[src/rtl/i2c_target_rx.sv]
// ----------------------------------------------------------------------------
// i2c_target_rx
//
// Write-only I2C target receiver. Oversamples SCL/SDA with clk, detects
// START/STOP, matches a 7-bit address with R/W=0, ACKs the address and every
// data byte by pulling SDA low through an open-drain enable, and hands each
// completed data byte downstream as a one-clk strobe. SCL is never driven.
//
// Ports
//   clk         in   system clock (>= 8x SCL, SCL phases >= 4 clk)
//   reset_n     in   asynchronous active-low reset
//   i2c_scl     in   raw bus SCL
//   i2c_sda_in  in   raw bus SDA
//   i2c_sda_oe  out  1 = pull SDA low (ACK), 0 = release
//   rx_data     out  last received data byte (MSB first on the bus)
//   rx_valid    out  one-clk pulse when rx_data updates
//   addr_match  out  high from address ACK until next STOP/START
//   stop_det    out  one-clk pulse on every STOP
//   busy        out  high from START until STOP
//
// States
//   IDLE     | bus free, waiting for START
//   ADDR     | shifting in address + R/W
//   ACK_ADDR | driving ACK for the address byte
//   DATA     | shifting in a data byte
//   ACK_DATA | driving ACK for a data byte
//   IGNORE   | not addressed (or read request), wait for START/STOP
// ----------------------------------------------------------------------------
module i2c_target_rx #(
    parameter logic [6:0] ADDRESS = 7'h50
) (
    input  logic       clk,
    input  logic       reset_n,
    input  logic       i2c_scl,
    input  logic       i2c_sda_in,
    output logic       i2c_sda_oe,
    output logic [7:0] rx_data,
    output logic       rx_valid,
    output logic       addr_match,
    output logic       stop_det,
    output logic       busy
);

    typedef enum logic [2:0] {
        IDLE     = 3'd0,
        ADDR     = 3'd1,
        ACK_ADDR = 3'd2,
        DATA     = 3'd3,
        ACK_DATA = 3'd4,
        IGNORE   = 3'd5
    } state_t;

    // ------------------------------------------------------------------
    // Input conditioning. Flops reset to 1 (idle bus level) so that
    // releasing reset on an idle bus cannot fake a START or SCL edge.
    // ------------------------------------------------------------------
    logic scl_s1, scl_s2, scl_d;
    logic sda_s1, sda_s2, sda_d;

    always_ff @(posedge clk or negedge reset_n) begin
        if (!reset_n) begin
            scl_s1 <= 1'b1;
            scl_s2 <= 1'b1;
            scl_d  <= 1'b1;
            sda_s1 <= 1'b1;
            sda_s2 <= 1'b1;
            sda_d  <= 1'b1;
        end else begin
            scl_s1 <= i2c_scl;
            scl_s2 <= scl_s1;
            scl_d  <= scl_s2;
            sda_s1 <= i2c_sda_in;
            sda_s2 <= sda_s1;
            sda_d  <= sda_s2;
        end
    end

    logic ev_start, ev_stop, ev_scl_rise, ev_scl_fall;

    always_comb begin
        ev_start    = scl_s2 &  sda_d & ~sda_s2;
        ev_stop     = scl_s2 & ~sda_d &  sda_s2;
        ev_scl_rise =  scl_s2 & ~scl_d;
        ev_scl_fall = ~scl_s2 &  scl_d;
    end

    // ------------------------------------------------------------------
    // Registered state
    // ------------------------------------------------------------------
    state_t     state_q,      state_n;
    logic [3:0] bit_cnt_q,    bit_cnt_n;
    logic [6:0] shift_q,      shift_n;
    logic       sda_oe_q,     sda_oe_n;
    logic       addr_match_q, addr_match_n;
    logic       busy_q,       busy_n;
    logic [7:0] rx_data_q,    rx_data_n;
    logic       rx_valid_q,   rx_valid_n;
    logic       stop_det_q,   stop_det_n;

    always_ff @(posedge clk or negedge reset_n) begin
        if (!reset_n) begin
            state_q      <= IDLE;
            bit_cnt_q    <= 4'd0;
            shift_q      <= 7'd0;
            sda_oe_q     <= 1'b0;
            addr_match_q <= 1'b0;
            busy_q       <= 1'b0;
            rx_data_q    <= 8'h00;
            rx_valid_q   <= 1'b0;
            stop_det_q   <= 1'b0;
        end else begin
            state_q      <= state_n;
            bit_cnt_q    <= bit_cnt_n;
            shift_q      <= shift_n;
            sda_oe_q     <= sda_oe_n;
            addr_match_q <= addr_match_n;
            busy_q       <= busy_n;
            rx_data_q    <= rx_data_n;
            rx_valid_q   <= rx_valid_n;
            stop_det_q   <= stop_det_n;
        end
    end

    // ------------------------------------------------------------------
    // Next-state / output logic
    // ------------------------------------------------------------------
    logic [3:0] bit_cnt_inc;
    logic [7:0] byte_in;
    logic       byte_done;

    always_comb begin
        bit_cnt_inc = bit_cnt_q + 4'd1;
        byte_in     = {shift_q, sda_s2};
        byte_done   = (bit_cnt_inc == 4'd8);
    end

    always_comb begin
        state_n      = state_q;
        bit_cnt_n    = bit_cnt_q;
        shift_n      = shift_q;
        sda_oe_n     = sda_oe_q;
        addr_match_n = addr_match_q;
        busy_n       = busy_q;
        rx_data_n    = rx_data_q;
        rx_valid_n   = 1'b0;
        stop_det_n   = 1'b0;

        if (ev_stop) begin
            state_n      = IDLE;
            sda_oe_n     = 1'b0;
            addr_match_n = 1'b0;
            busy_n       = 1'b0;
            stop_det_n   = 1'b1;
        end else if (ev_start) begin
            // Covers both a fresh START and a repeated START; any partial
            // byte in the shifter is simply abandoned.
            state_n      = ADDR;
            bit_cnt_n    = 4'd0;
            sda_oe_n     = 1'b0;
            addr_match_n = 1'b0;
            busy_n       = 1'b1;
        end else begin
            case (state_q)
                IDLE: begin
                    sda_oe_n = 1'b0;
                end

                ADDR: begin
                    if (ev_scl_rise) begin
                        shift_n   = byte_in[6:0];
                        bit_cnt_n = bit_cnt_inc;
                        if (byte_done) begin
                            bit_cnt_n = 4'd0;
                            if (byte_in[7:1] == ADDRESS && !byte_in[0])
                                state_n = ACK_ADDR;
                            else
                                state_n = IGNORE;
                        end
                    end
                end

                // First SCL fall (end of bit 8) starts the ACK; second fall
                // (end of the ACK clock) releases SDA. sda_oe itself tells
                // which of the two falls this is.
                ACK_ADDR, ACK_DATA: begin
                    if (ev_scl_fall) begin
                        if (!sda_oe_q) begin
                            sda_oe_n = 1'b1;
                            if (state_q == ACK_ADDR)
                                addr_match_n = 1'b1;
                        end else begin
                            sda_oe_n  = 1'b0;
                            bit_cnt_n = 4'd0;
                            state_n   = DATA;
                        end
                    end
                end

                DATA: begin
                    if (ev_scl_rise) begin
                        shift_n   = byte_in[6:0];
                        bit_cnt_n = bit_cnt_inc;
                        if (byte_done) begin
                            bit_cnt_n  = 4'd0;
                            rx_data_n  = byte_in;
                            rx_valid_n = 1'b1;
                            state_n    = ACK_DATA;
                        end
                    end
                end

                IGNORE: begin
                    sda_oe_n = 1'b0;
                end

                default: begin
                    state_n  = IDLE;
                    sda_oe_n = 1'b0;
                end
            endcase
        end
    end

    always_comb begin
        i2c_sda_oe = sda_oe_q;
        rx_data    = rx_data_q;
        rx_valid   = rx_valid_q;
        addr_match = addr_match_q;
        stop_det   = stop_det_q;
        busy       = busy_q;
    end

endmodule

[config.mk]
export PLATFORM = ihp-sg13g2
export DESIGN_NAME = i2c_target_rx
export DESIGN_NICKNAME = d
export VERILOG_FILES = /design/src/rtl/i2c_target_rx.sv
export SDC_FILE = /design/constraint.sdc
export NUM_CORES = 1
export LEC_CHECK = 0
export ABC_CLOCK_PERIOD_IN_PS = 1400
export BUFFER_PORTS_ARGS = -buffer_cell sg13g2_buf_2
export CAP_MARGIN = 0
export CORE_MARGIN = 17
export CORE_UTILIZATION = 57
export CTS_CLUSTER_DIAMETER = 120
export DETAILED_ROUTE_END_ITERATION = 16
export PLACE_DENSITY = 0.88
export REMOVE_ABC_BUFFERS = 1
export SLEW_MARGIN = 15
export SYNTH_ARGS = -nofsm -noshare
export SYNTH_HDL_FRONTEND = slang
export SYNTH_SLANG_ARGS = --single-unit
[constraint.sdc]
create_clock -name clk -period 1.4 [get_ports clk]
set_input_delay 0.28 -clock clk [delete_from_list [all_inputs] [get_ports clk]]
set_output_delay 0.28 -clock clk [all_outputs]
set_load 0.02 [all_outputs]
# Yosys cells after proc, flatten, opt, wreduce, memory -nomap -nowiden
# Cells that the tools add are included.
# op_classes
order_cmp,0
bitwise,12
n_eq_ne,19
n_reduce_logical,17
add_sub_neg,1
n_shift,0
n_mul,0
n_mux,35
n_div,0
# op_table
op,count
$mux W3,9
$ne A4 B4 Y1 const B,6
$mux W4,5
$mux W1,18
$pmux W3 S4,1
$reduce_bool A3 Y1,4
$reduce_and A5 Y1,2
$ne A3 B1 Y1 const B,3
$ne A3 B3 Y1 const B,3
$pmux W4 S2,1
$reduce_and A4 Y1,2
$eq A7 B7 Y1 const B,1
$reduce_and A7 Y1,1
$and A1 B1 Y1,6
$eq A3 B2 Y1 const B,2
$eq A3 B3 Y1 const B,2
$not A1 Y1,6
$reduce_or A2 Y1,3
$add A4 B1 Y4 const B,1
$eq A4 B4 Y1 const B,1
$eq A3 B1 Y1 const B,1
$logic_not A3 Y1,1
$pmux W1 S2,1
$reduce_and A2 Y1,1
3 further kinds,3
# word_totals
elab_cells,99
ramBits,0
register_bits,33
out_inout_bits,13
romBits,0
mem_count,0
latch_bits,0
input_bits,4

# Logic depth before layout (Yosys ltp)
# Gate-level depths: netlist of run 1.
# logic_depth
depth_word,8
mapped_depth,7
depth_no_buf,5

# Worst setup path before layout of run 1
# Ideal clock, no wire load.
# synth_path
kind,reg2reg
from,register scl_s2
to,register state_q[0]
path_stages_with_launch,6
setup_ps,122
setup_slack_ps,419
required_time_ps,1278
arrival_time_ps,859
cell_sequence,dfrbpq_1 nand2b_1 nor3_2 a21oi_1 o21ai_1 mux2_1
# synth_between
elab_chain_cells,4
elab_cells_between_ends,17
# synth_rtl
element,line_no,source
start: declaration,57,"logic scl_s1, scl_s2, scl_d;"
start signal: assignment,70,scl_s2 <= scl_s1;
"$and A1 B1 Y1, or another cell as far along",81,ev_start = scl_s2 & sda_d & ~sda_s2;
$and A1 B1 Y1 (on tied branches),"81, 82, 84",
"$ne A4 B4 Y1 (no source line), or another cell as far along",--,
$reduce_and A7 Y1 (no source line) or $mux W3 (tied branches),--,
end signal: assignment,112,state_q <= state_n;
end: declaration,90,"state_t state_q, state_n;"
# Several ways; a longest one is shown, not always the timed one.
# A chain may end at the register's enable or synchronous reset.

# Worst setup path in the final report of run 1
# layout_path
from,register sda_s2
to,register shift_q[6]
# layout_between
elab_chain_cells,4
elab_cells_between_ends,6
# layout_rtl
element,line_no,source
start: declaration,58,"logic sda_s1, sda_s2, sda_d;"
start signal: assignment,73,sda_s2 <= sda_s1;
$not A1 Y1,81,
$and A1 B1 Y1,81,
$not A1 Y1 (no source line),--,
$reduce_and A4 Y1 (no source line) (*),--,
end signal: assignment,114,shift_q <= shift_n;
end: declaration,92,"logic [6:0] shift_q, shift_n;"
# Mark *: on every way between the ends. The rest lies on a longest branch, timed or not.

==> results.toml, run 1 <==
[logic_synthesis]
syn-instance-count = 138
yosysTopAreaCell = "dfrbpq_1"
ys_warn_count = 1
syn_area_um2 = 2710
yosysSeqAreaShare = 0.596
ys_top_cells_by_area = "dfrbpq_1, mux2_1, a21oi_1"
ys_seq_elements = 33
yosysTopAreaCellShare = 0.596
synth-main-ff-cell = "dfrbpq_1"
avgSynthCellArea_um2 = 19.6
synth_cell_type_count = 26

[grt]
first_global_vias = 1126
grt_max_degree = 9
grt-ovfl-total = 0
grt_use_total = 0.0600
grt_first_pass_wirelength_um = 6700
antenna_found_initial = 0

[clocking]
cts_buffers = 9
cts_tree = "done"
ctsResizeCount = 0
cts_root_buf = "buf_2"
insertion_delay_ns = 0.24
cts_max_level = 3
cts_sinks = 33
clk_pin_slew_worst_paths_ns = 0.06
hold_buffers = 0
cts_setup_buffers = 0
clk_path_buf_depth = 2

[hold_path]
worst_hold_path.endpoint = "sda_s1"
hold_path_class = "primary input to flop"
min_from = "i2c_sda_in"
min_path_cells = 2

[sta]
tns_ns = 0
slew_violations = 0
rsz0062_at_grt = "false"
hold_viol_final = 0
min_period_over_period = 0.847
min_period_ns = 1.19
max_freq_mhz = 844
drv_fanout = 0
slew_headroom = 0.893
final-setup-viol-count = 0
fin_skew_ns = 0.00519
worst_slew_pin_slew_ns = 0.269

[status]
status = "finished, final reports clean"

[setup_path]
cp_cell_sequence = "xor2_1 -> nor3_2 -> buf_1 -> buf_1 -> mux2_1"
crit_start = "sda_s2"
cp-start-kind = "flop"
timing.rr.end = "shift_q[6]"
cp_max_fo = 8
criticalPathCategory = "flop to flop"
rrSetupSlack_ns = 0.21
crit_path_frequent_cell = "buf_1"
cp.required_ns = 1.52
r2r_start = "sda_s2"
cp.arrival_ns = 1.31
end_kind = "flop"
cpPeakStageDelay_ns = 0.28
slowest_stage = "dfrbpq_1"
reg2reg_depth = 5

[power_and_ir_drop]
power_density_nw_per_um2 = 717
total_power_uw = 2170
leakage_uw = 0.104
ir_drop_uv = 5690

[cells_and_area]
final_layout_size_suffix_gt1_frac = 0.156
diodes = 0
final_common_cell = "dfrbpq_1"
layout_common_cells = "dfrbpq_1, buf_2, inv_1"
fin_area_um2 = 3020
area_delta_synth_final_pct = 11.6
final_util = 0.686
nNetsFinal = 178
instances_no_fill = 179

[place]
dp.cells = 163
gp_congestion = 0.463
hpwl_um = 3100
io_buffers = 16
placed_cell_area_um2 = 2900

[floorplan]
row_count = 17
tap_cells = 0
coreArea_um2 = 4410
die_h_um = 103
io_pins = 17
die_w_um = 103
initial_utilization = 0.615
dieArea_um2 = 10600

[drt]
drc = 0
via_per_inst = 6.20
drt_wl_total_um = 4040
vias = 1110
ant_nets = 0
dr.pass1.iters = 4
wl_per_cell_um = 22.6
metal3_length_um = 1770
wl_metal2_um = 2060
drt_iter0_drc = 44
wl_metal4_um = 211

[run]
drv_cap = 0
[cell usage after synthesis, drive strengths merged (2+ instances only)]
library cell  count
a21oi            12
a221oi            3
a22oi             2
and2              3
and3              2
buf               4
dfrbpq           33
inv              10
mux2             14
nand2             6
nand2b            8
nand3             2
nor2             12
nor2b             3
nor3              4
nor4              2
o21ai             9
or2               3
or3               2
xor2              2
[sequential cells by signal, summed over array words and instances, names as in the netlist, 3 cells and up]
name,flops
bit_cnt_q,4
rx_data,8
shift_q,7
state_q,3
[how the worst max path moves through the flow]
stage	to	slack [ns]
after floorplan	rx_data[1]	-0.04
after CTS	shift_q[6]	0.22
after global placement	shift_q[6]	0.28
after detailed placement	shift_q[6]	0.23
final	shift_q[6]	0.21
after global routing	bit_cnt_q[2]	0.11
[where the power goes]
group | switching, uW | internal, uW
registers | 92.9 | 1430
logic | 150 | 142
clock network | 212 | 141
total | 454 | 1720
[cell type report]
type | instances | area (um2)
Clock buffer | 9 | 81.6
Clock inverter | 7 | 38.1
Fill cell | 203 | 1390
Inverter | 10 | 54.4
Multi-Input combinational cell | 91 | 994
Sequential cell | 33 | 1620
Timing Repair Buffer | 29 | 240
[critical path: cells and delay by family (launching register included)]
| family | cells | cell delay, ns |
|---|---|---|
| AND/OR/NAND/NOR | 1 | 0.12 |
| XOR/XNOR | 1 | 0.14 |
| buffers and inverters | 2 | 0.35 |
| multiplexers | 1 | 0.17 |
| flip-flops | 1 | 0.28 |
[stage by stage]
| step | hold WS, ns | worst slack, ns |
|---|---|---|
| after floorplan | 0.184 | -0.0385 |
| after global placement | 0.189 | 0.278 |
| after detailed placement | 0.186 | 0.229 |
| after CTS | 0.133 | 0.217 |
| after global routing | 0.108 | 0.114 |
| final | 0.146 | 0.215 |
[cells by family after synthesis]
logic type / synth area share
muxes: 0.0937
AOI/OAI and AO/OA: 0.0990
xor gates and xnor gates: 0.0107
DFF: 0.596
buffers and inverters: 0.0368
and+or+nand+nor: 0.163
[routing by layer]
metal / GRT usage / vias to the layer above / share of wire
Metal1: - / 576 / -
Metal2: 0.154 / 496 / 0.51
Metal3: 0.0907 / 38 / 0.44
Metal4: 0.00366 / 0 / 0.052
Metal5: 0 / - / 0
No activity file was read; power rests on OpenSTA's default activity.
==> run 2: changes to the inputs <==
--- a/config.mk
+++ b/config.mk
@@ -5,7 +5,7 @@
 export SDC_FILE = /design/constraint.sdc
 export NUM_CORES = 1
 export LEC_CHECK = 0
-export ABC_CLOCK_PERIOD_IN_PS = 1400
+export ABC_CLOCK_PERIOD_IN_PS = 1200
 export BUFFER_PORTS_ARGS = -buffer_cell sg13g2_buf_2
 export CAP_MARGIN = 0
 export CORE_MARGIN = 17
==> constraint.sdc (replaced) <==
create_clock -name clk -period 1.2 [get_ports clk]
set_input_delay 0.24 -clock clk [delete_from_list [all_inputs] [get_ports clk]]
set_output_delay 0.24 -clock clk [all_outputs]
set_load 0.02 [all_outputs]
==> run 2 against run 1 <==
Fmax up 4.8%. Non-clock buffer count up 2. Total power up 20%. Highest routed layer unchanged. Critical endpoint is now shift_q[5]. Clock power up 24%. Clock skew up 0.0099 ns. Via count up 6.8%. Hold slack worse by 0.043 ns. Combinational power up 39%. Wire length up 14%. Sequential cell count unchanged. Cell count up 1.1%.
==> results.toml, run 2 (synthesized netlist as in run 1, its figures left out) <==
[power_and_ir_drop]
leakage_uw = 0.101
power_report.internal_total_uw = 2020
seq_power_share = 0.677
ir_drop_uv = 5710
total_power_uw = 2600
p_switching_uw = 581
power_density_nw_per_um2 = 841
combPwrFrac = 0.155
clkPwrFrac = 0.167
switching_share = 0.223

[setup_path]
criticalPathCategory = "flop to flop"
crit_start = "scl_s2"
cpPeakStageDelay_ns = 0.25
cp-start-kind = "flop"
path_delay_family = "buffers and inverters"
r2r_start = "scl_s2"
cp_cell_sequence = "nand2b_2 -> nor3_2 -> buf_1 -> buf_4 -> mux2_1"
crit_cells = 5
cp.required_ns = 1.32
critPathBufInv = 2
cp.arrival_ns = 1.25
end_kind = "flop"
critPathCapture = "shift_q[5]"
cp_max_fo = 8
rrSetupSlack_ns = 0.07
reg2reg_depth = 5
slowest_stage = "dfrbpq_1"
timing.rr.end = "shift_q[5]"

[clocking]
clk_path_buf_depth = 2
cts_root_buf = "buf_2"
insertion_delay_ns = 0.24
cts_tree = "done"
clk_pin_slew_worst_paths_ns = 0.06
cts_buffers = 9
cts_sinks = 33
cts_max_level = 3

[cells_and_area]
final_util = 0.702
layout_common_cells = "dfrbpq_1, buf_2, inv_1"
area_delta_synth_final_pct = 14.3
final_common_cell = "dfrbpq_1"
nFillCells = 194
nNetsFinal = 180
diodes = 0
final_layout_size_suffix_gt1_frac = 0.204
largest_register_ffs = 8

[drt]
wl_metal4_um = 235
drt_iter0_drc = 98
vias = 1185
via_per_inst = 6.55
drt_wl_total_um = 4610
metal3_length_um = 1990
wl_per_cell_um = 25.4
dr.pass1.iters = 4
drc = 0
ant_nets = 0
wl_metal2_um = 2380

[floorplan]
dieArea_um2 = 10600
die_h_um = 103
tap_cells = 0
die_w_um = 103
coreArea_um2 = 4410
row_count = 17
initial_utilization = 0.615
io_pins = 17

[sta]
fin_skew_ns = 0.0151
hold_viol_final = 0
setup_ws_ns = 0.0691
tns_ns = 0
worst_slew_pin_slew_ns = 0.239
final-setup-viol-count = 0
drv_fanout = 0
min_period_ns = 1.13
max_freq_mhz = 884
min_period_over_period = 0.942
slew_headroom = 0.905
slew_violations = 0

[hold_path]
hold_path_class = "primary input to flop"

[place]
pre_cts_ws_ns = 0.0547
gp_congestion = 0.463
io_buffers = 16
hpwl_um = 3200

[run]
drv_cap = 0

[grt]
grt-ovfl-total = 0
grt_use_total = 0.0627
grt_max_degree = 9
antenna_found_initial = 0
grt_first_pass_wirelength_um = 7200
first_global_vias = 1163

[status]
status = "finished, final reports clean"
run 2: final cells by class:
cell class | count | area, um2 | share of cell area
Sequential cell | 33 | 1620 | 0.523
Timing Repair Buffer | 31 | 270 | 0.0873
Inverter | 10 | 54.4 | 0.0176
Multi-Input combinational cell | 91 | 1030 | 0.334
Clock buffer | 9 | 81.6 | 0.0264
Clock inverter | 7 | 38.1 | 0.0123
run 2: timing repair:
action	4_1_cts	5_1_grt
hold buffers	0	0
setup buffers	0	2
endpoints found under the setup margin	0	13
resized for setup	0	9
run 2: power by group through the flow:
stage / combinational (uW) / sequential (uW) / clock (uW)
floorplan: 253 / 1770 / 0
global placement: 348 / 1770 / 0
detailed placement: 370 / 1780 / 0
CTS: 374 / 1760 / 442
global route: 446 / 1770 / 493
finish: 405 / 1760 / 436
run 2: metrics by stage:
step / instances / cell area (um2) / hold WS, ns
6_report: 181 / 3100 / 0.103
5_1_grt: 181 / 3100 / 0.0738
4_1_cts: 179 / 3030 / 0.0953
3_5_place_dp: 163 / 2910 / 0.185
3_3_place_gp: 163 / 2910 / 0.186
2_1_floorplan: 134 / 2670 / 0.184
run 2: per-layer routing:
layer | part of all wire | global-route usage
Metal3 | 0.43 | 0.0962
Metal5 | 0 | 0
Metal4 | 0.051 | 0
Metal2 | 0.52 | 0.163
run 2: how the worst min path moves through the flow:
stage	cells past startpoint	from	end	slack, ns
after floorplan	0	scl_s1	scl_s2	0.18
after global placement	0	sda_s1	sda_s2	0.19
after detailed placement	0	sda_s1	sda_s2	0.19
after CTS	2	i2c_sda_in	sda_s1	0.1
after global routing	2	i2c_sda_in	sda_s1	0.07
final	2	i2c_sda_in	sda_s1	0.10
==> run 3: changes to the inputs <==
--- a/config.mk
+++ b/config.mk
@@ -13,6 +13,7 @@
 export CTS_CLUSTER_DIAMETER = 120
 export DETAILED_ROUTE_END_ITERATION = 16
 export PLACE_DENSITY = 0.88
+export RECOVER_POWER = 25
 export REMOVE_ABC_BUFFERS = 1
 export SLEW_MARGIN = 15
 export SYNTH_ARGS = -nofsm -noshare
==> run 3 against run 2 <==
Combinational power about the same. Setup slack about the same. Hold slack about the same. Sequential cell count unchanged. Wire length about the same. Total power about the same. Via count unchanged. Final area about the same. Register-to-register slack about the same.
==> results.toml, run 3 (synthesized netlist as in run 1, its figures left out) <==
[floorplan]
tap_cells = 0
die_h_um = 103
dieArea_um2 = 10600
row_count = 17
io_pins = 17
coreArea_um2 = 4410
initial_utilization = 0.615
die_w_um = 103

[sta]
slew_headroom = 0.905
fin_skew_ns = 0.0151
final-setup-viol-count = 0
min_period_ns = 1.13
worst_slew_pin_slew_ns = 0.239
slew_violations = 0
hold_viol_final = 0
min_period_over_period = 0.942
max_freq_mhz = 884
hold_slack_ns = 0.103
drv_fanout = 0

[drt]
wl_per_cell_um = 25.4
drt_wl_total_um = 4610
via_per_inst = 6.55
dr.pass1.iters = 4
ant_nets = 0
vias = 1185
drt_iter0_drc = 98
drc = 0

[grt]
grt_max_degree = 9
antenna_found_initial = 0
grt-ovfl-total = 0
grt_first_pass_wirelength_um = 7200
first_global_vias = 1163
grt_use_total = 0.0627

[clocking]
cts_sinks = 33
cts_tree = "done"
clk_pin_slew_worst_paths_ns = 0.06
clk_path_buf_depth = 2
insertion_delay_ns = 0.24
hold_buffers = 0
cts_buffers = 9
cts_max_level = 3
cts_root_buf = "buf_2"

[hold_path]
hold_path_class = "primary input to flop"
min_path_cells = 2
min_from = "i2c_sda_in"
worst_hold_path.endpoint = "sda_s1"

[setup_path]
cp-start-kind = "flop"
criticalPathCategory = "flop to flop"
timing.rr.end = "shift_q[5]"
reg2reg_depth = 5
end_kind = "flop"
cp_max_fo = 8
r2r_start = "scl_s2"
cp.required_ns = 1.32
cp.arrival_ns = 1.25
rrSetupSlack_ns = 0.07

[power_and_ir_drop]
leakage_uw = 0.101
power_density_nw_per_um2 = 841
total_power_uw = 2600
ir_drop_uv = 5710

[place]
dp.cells = 163
placed_cell_area_um2 = 2910
hpwl_um = 3200
gp_congestion = 0.463
io_buffers = 16

[cells_and_area]
final_common_cell = "dfrbpq_1"
diodes = 0
fin_area_um2 = 3100
instances_no_fill = 181
largest_register_ffs = 8
final_util = 0.702
area_delta_synth_final_pct = 14.2
nNetsFinal = 180
final_layout_size_suffix_gt1_frac = 0.199
layout_common_cells = "dfrbpq_1, buf_2, inv_1"
nFillCells = 195

[status]
status = "finished, final reports clean"

[run]
drv_cap = 0
==> run 3: cell types whose count changed in the layout (fill, tap and decap cells not counted) <==
cell	delta
buf_2	-1
buf_1	+1
==> run 3: final cells by class <==
cell class,count,area (um2),share of cell area
sequential,33,1620,0.523
multi-input combinational,91,1030,0.334
timing repair buffer,31,269,0.0868
clock buffer,9,81.6,0.0264
inverter,10,54.4,0.0176
clock inverter,7,38.1,0.0123
==> run 3: repair_timing <==
| action | 4_1_cts | 5_1_grt |
|---|---|---|
| setup buffers | 0 | 2 |
| gates resized for setup | 0 | 9 |
| endpoints found under the setup margin | 0 | 13 |
==> run 3: where the power goes <==
| group | total, uW | switching [uW] | internal [uW] |
|---|---|---|---|
| registers | 1760 | 91.7 | 1670 |
| clock network | 436 | 271 | 165 |
| logic | 405 | 219 | 185 |
==> run 3: per-layer routing <==
layer	wire length, um	GRT usage	share of wire
Metal5	0	0	0
Metal4	226	0	0.049
Metal3	1990	0.0962	0.43
Metal2	2390	0.163	0.52
==> run 3: worst max-delay path, cell delays in order (launching register included) <==
cell,delay (ns)
dfrbpq_1,0.25
nand2b_2,0.18
nor3_2,0.10
buf_1,0.16
buf_4,0.16
mux2_1,0.17
==> run 3: stage by stage <==
| stage | setup slack [ns] | TNS, ns |
|---|---|---|
| after floorplan | -0.238 | -1.88 |
| after global placement | 0.116 | 0 |
| after detailed placement | 0.0547 | 0 |
| after CTS | 0.0369 | 0 |
| after global routing | -0.0244 | -0.0647 |
| final | 0.0691 | 0 |
==> run 3: how the worst max path moves through the flow <==
stage,depth (start not counted),to,slack (ns),from
2_1_floorplan,4,rx_data[1],-0.24,state_q[2]
3_3_place_gp,4,state_q[1],0.12,scl_s2
3_5_place_dp,4,state_q[1],0.05,scl_s2
4_1_cts,6,bit_cnt_q[3],0.04,sda_s2
5_1_grt,5,state_q[1],-0.02,bit_cnt_q[2]
6_report,5,shift_q[5],0.07,scl_s2
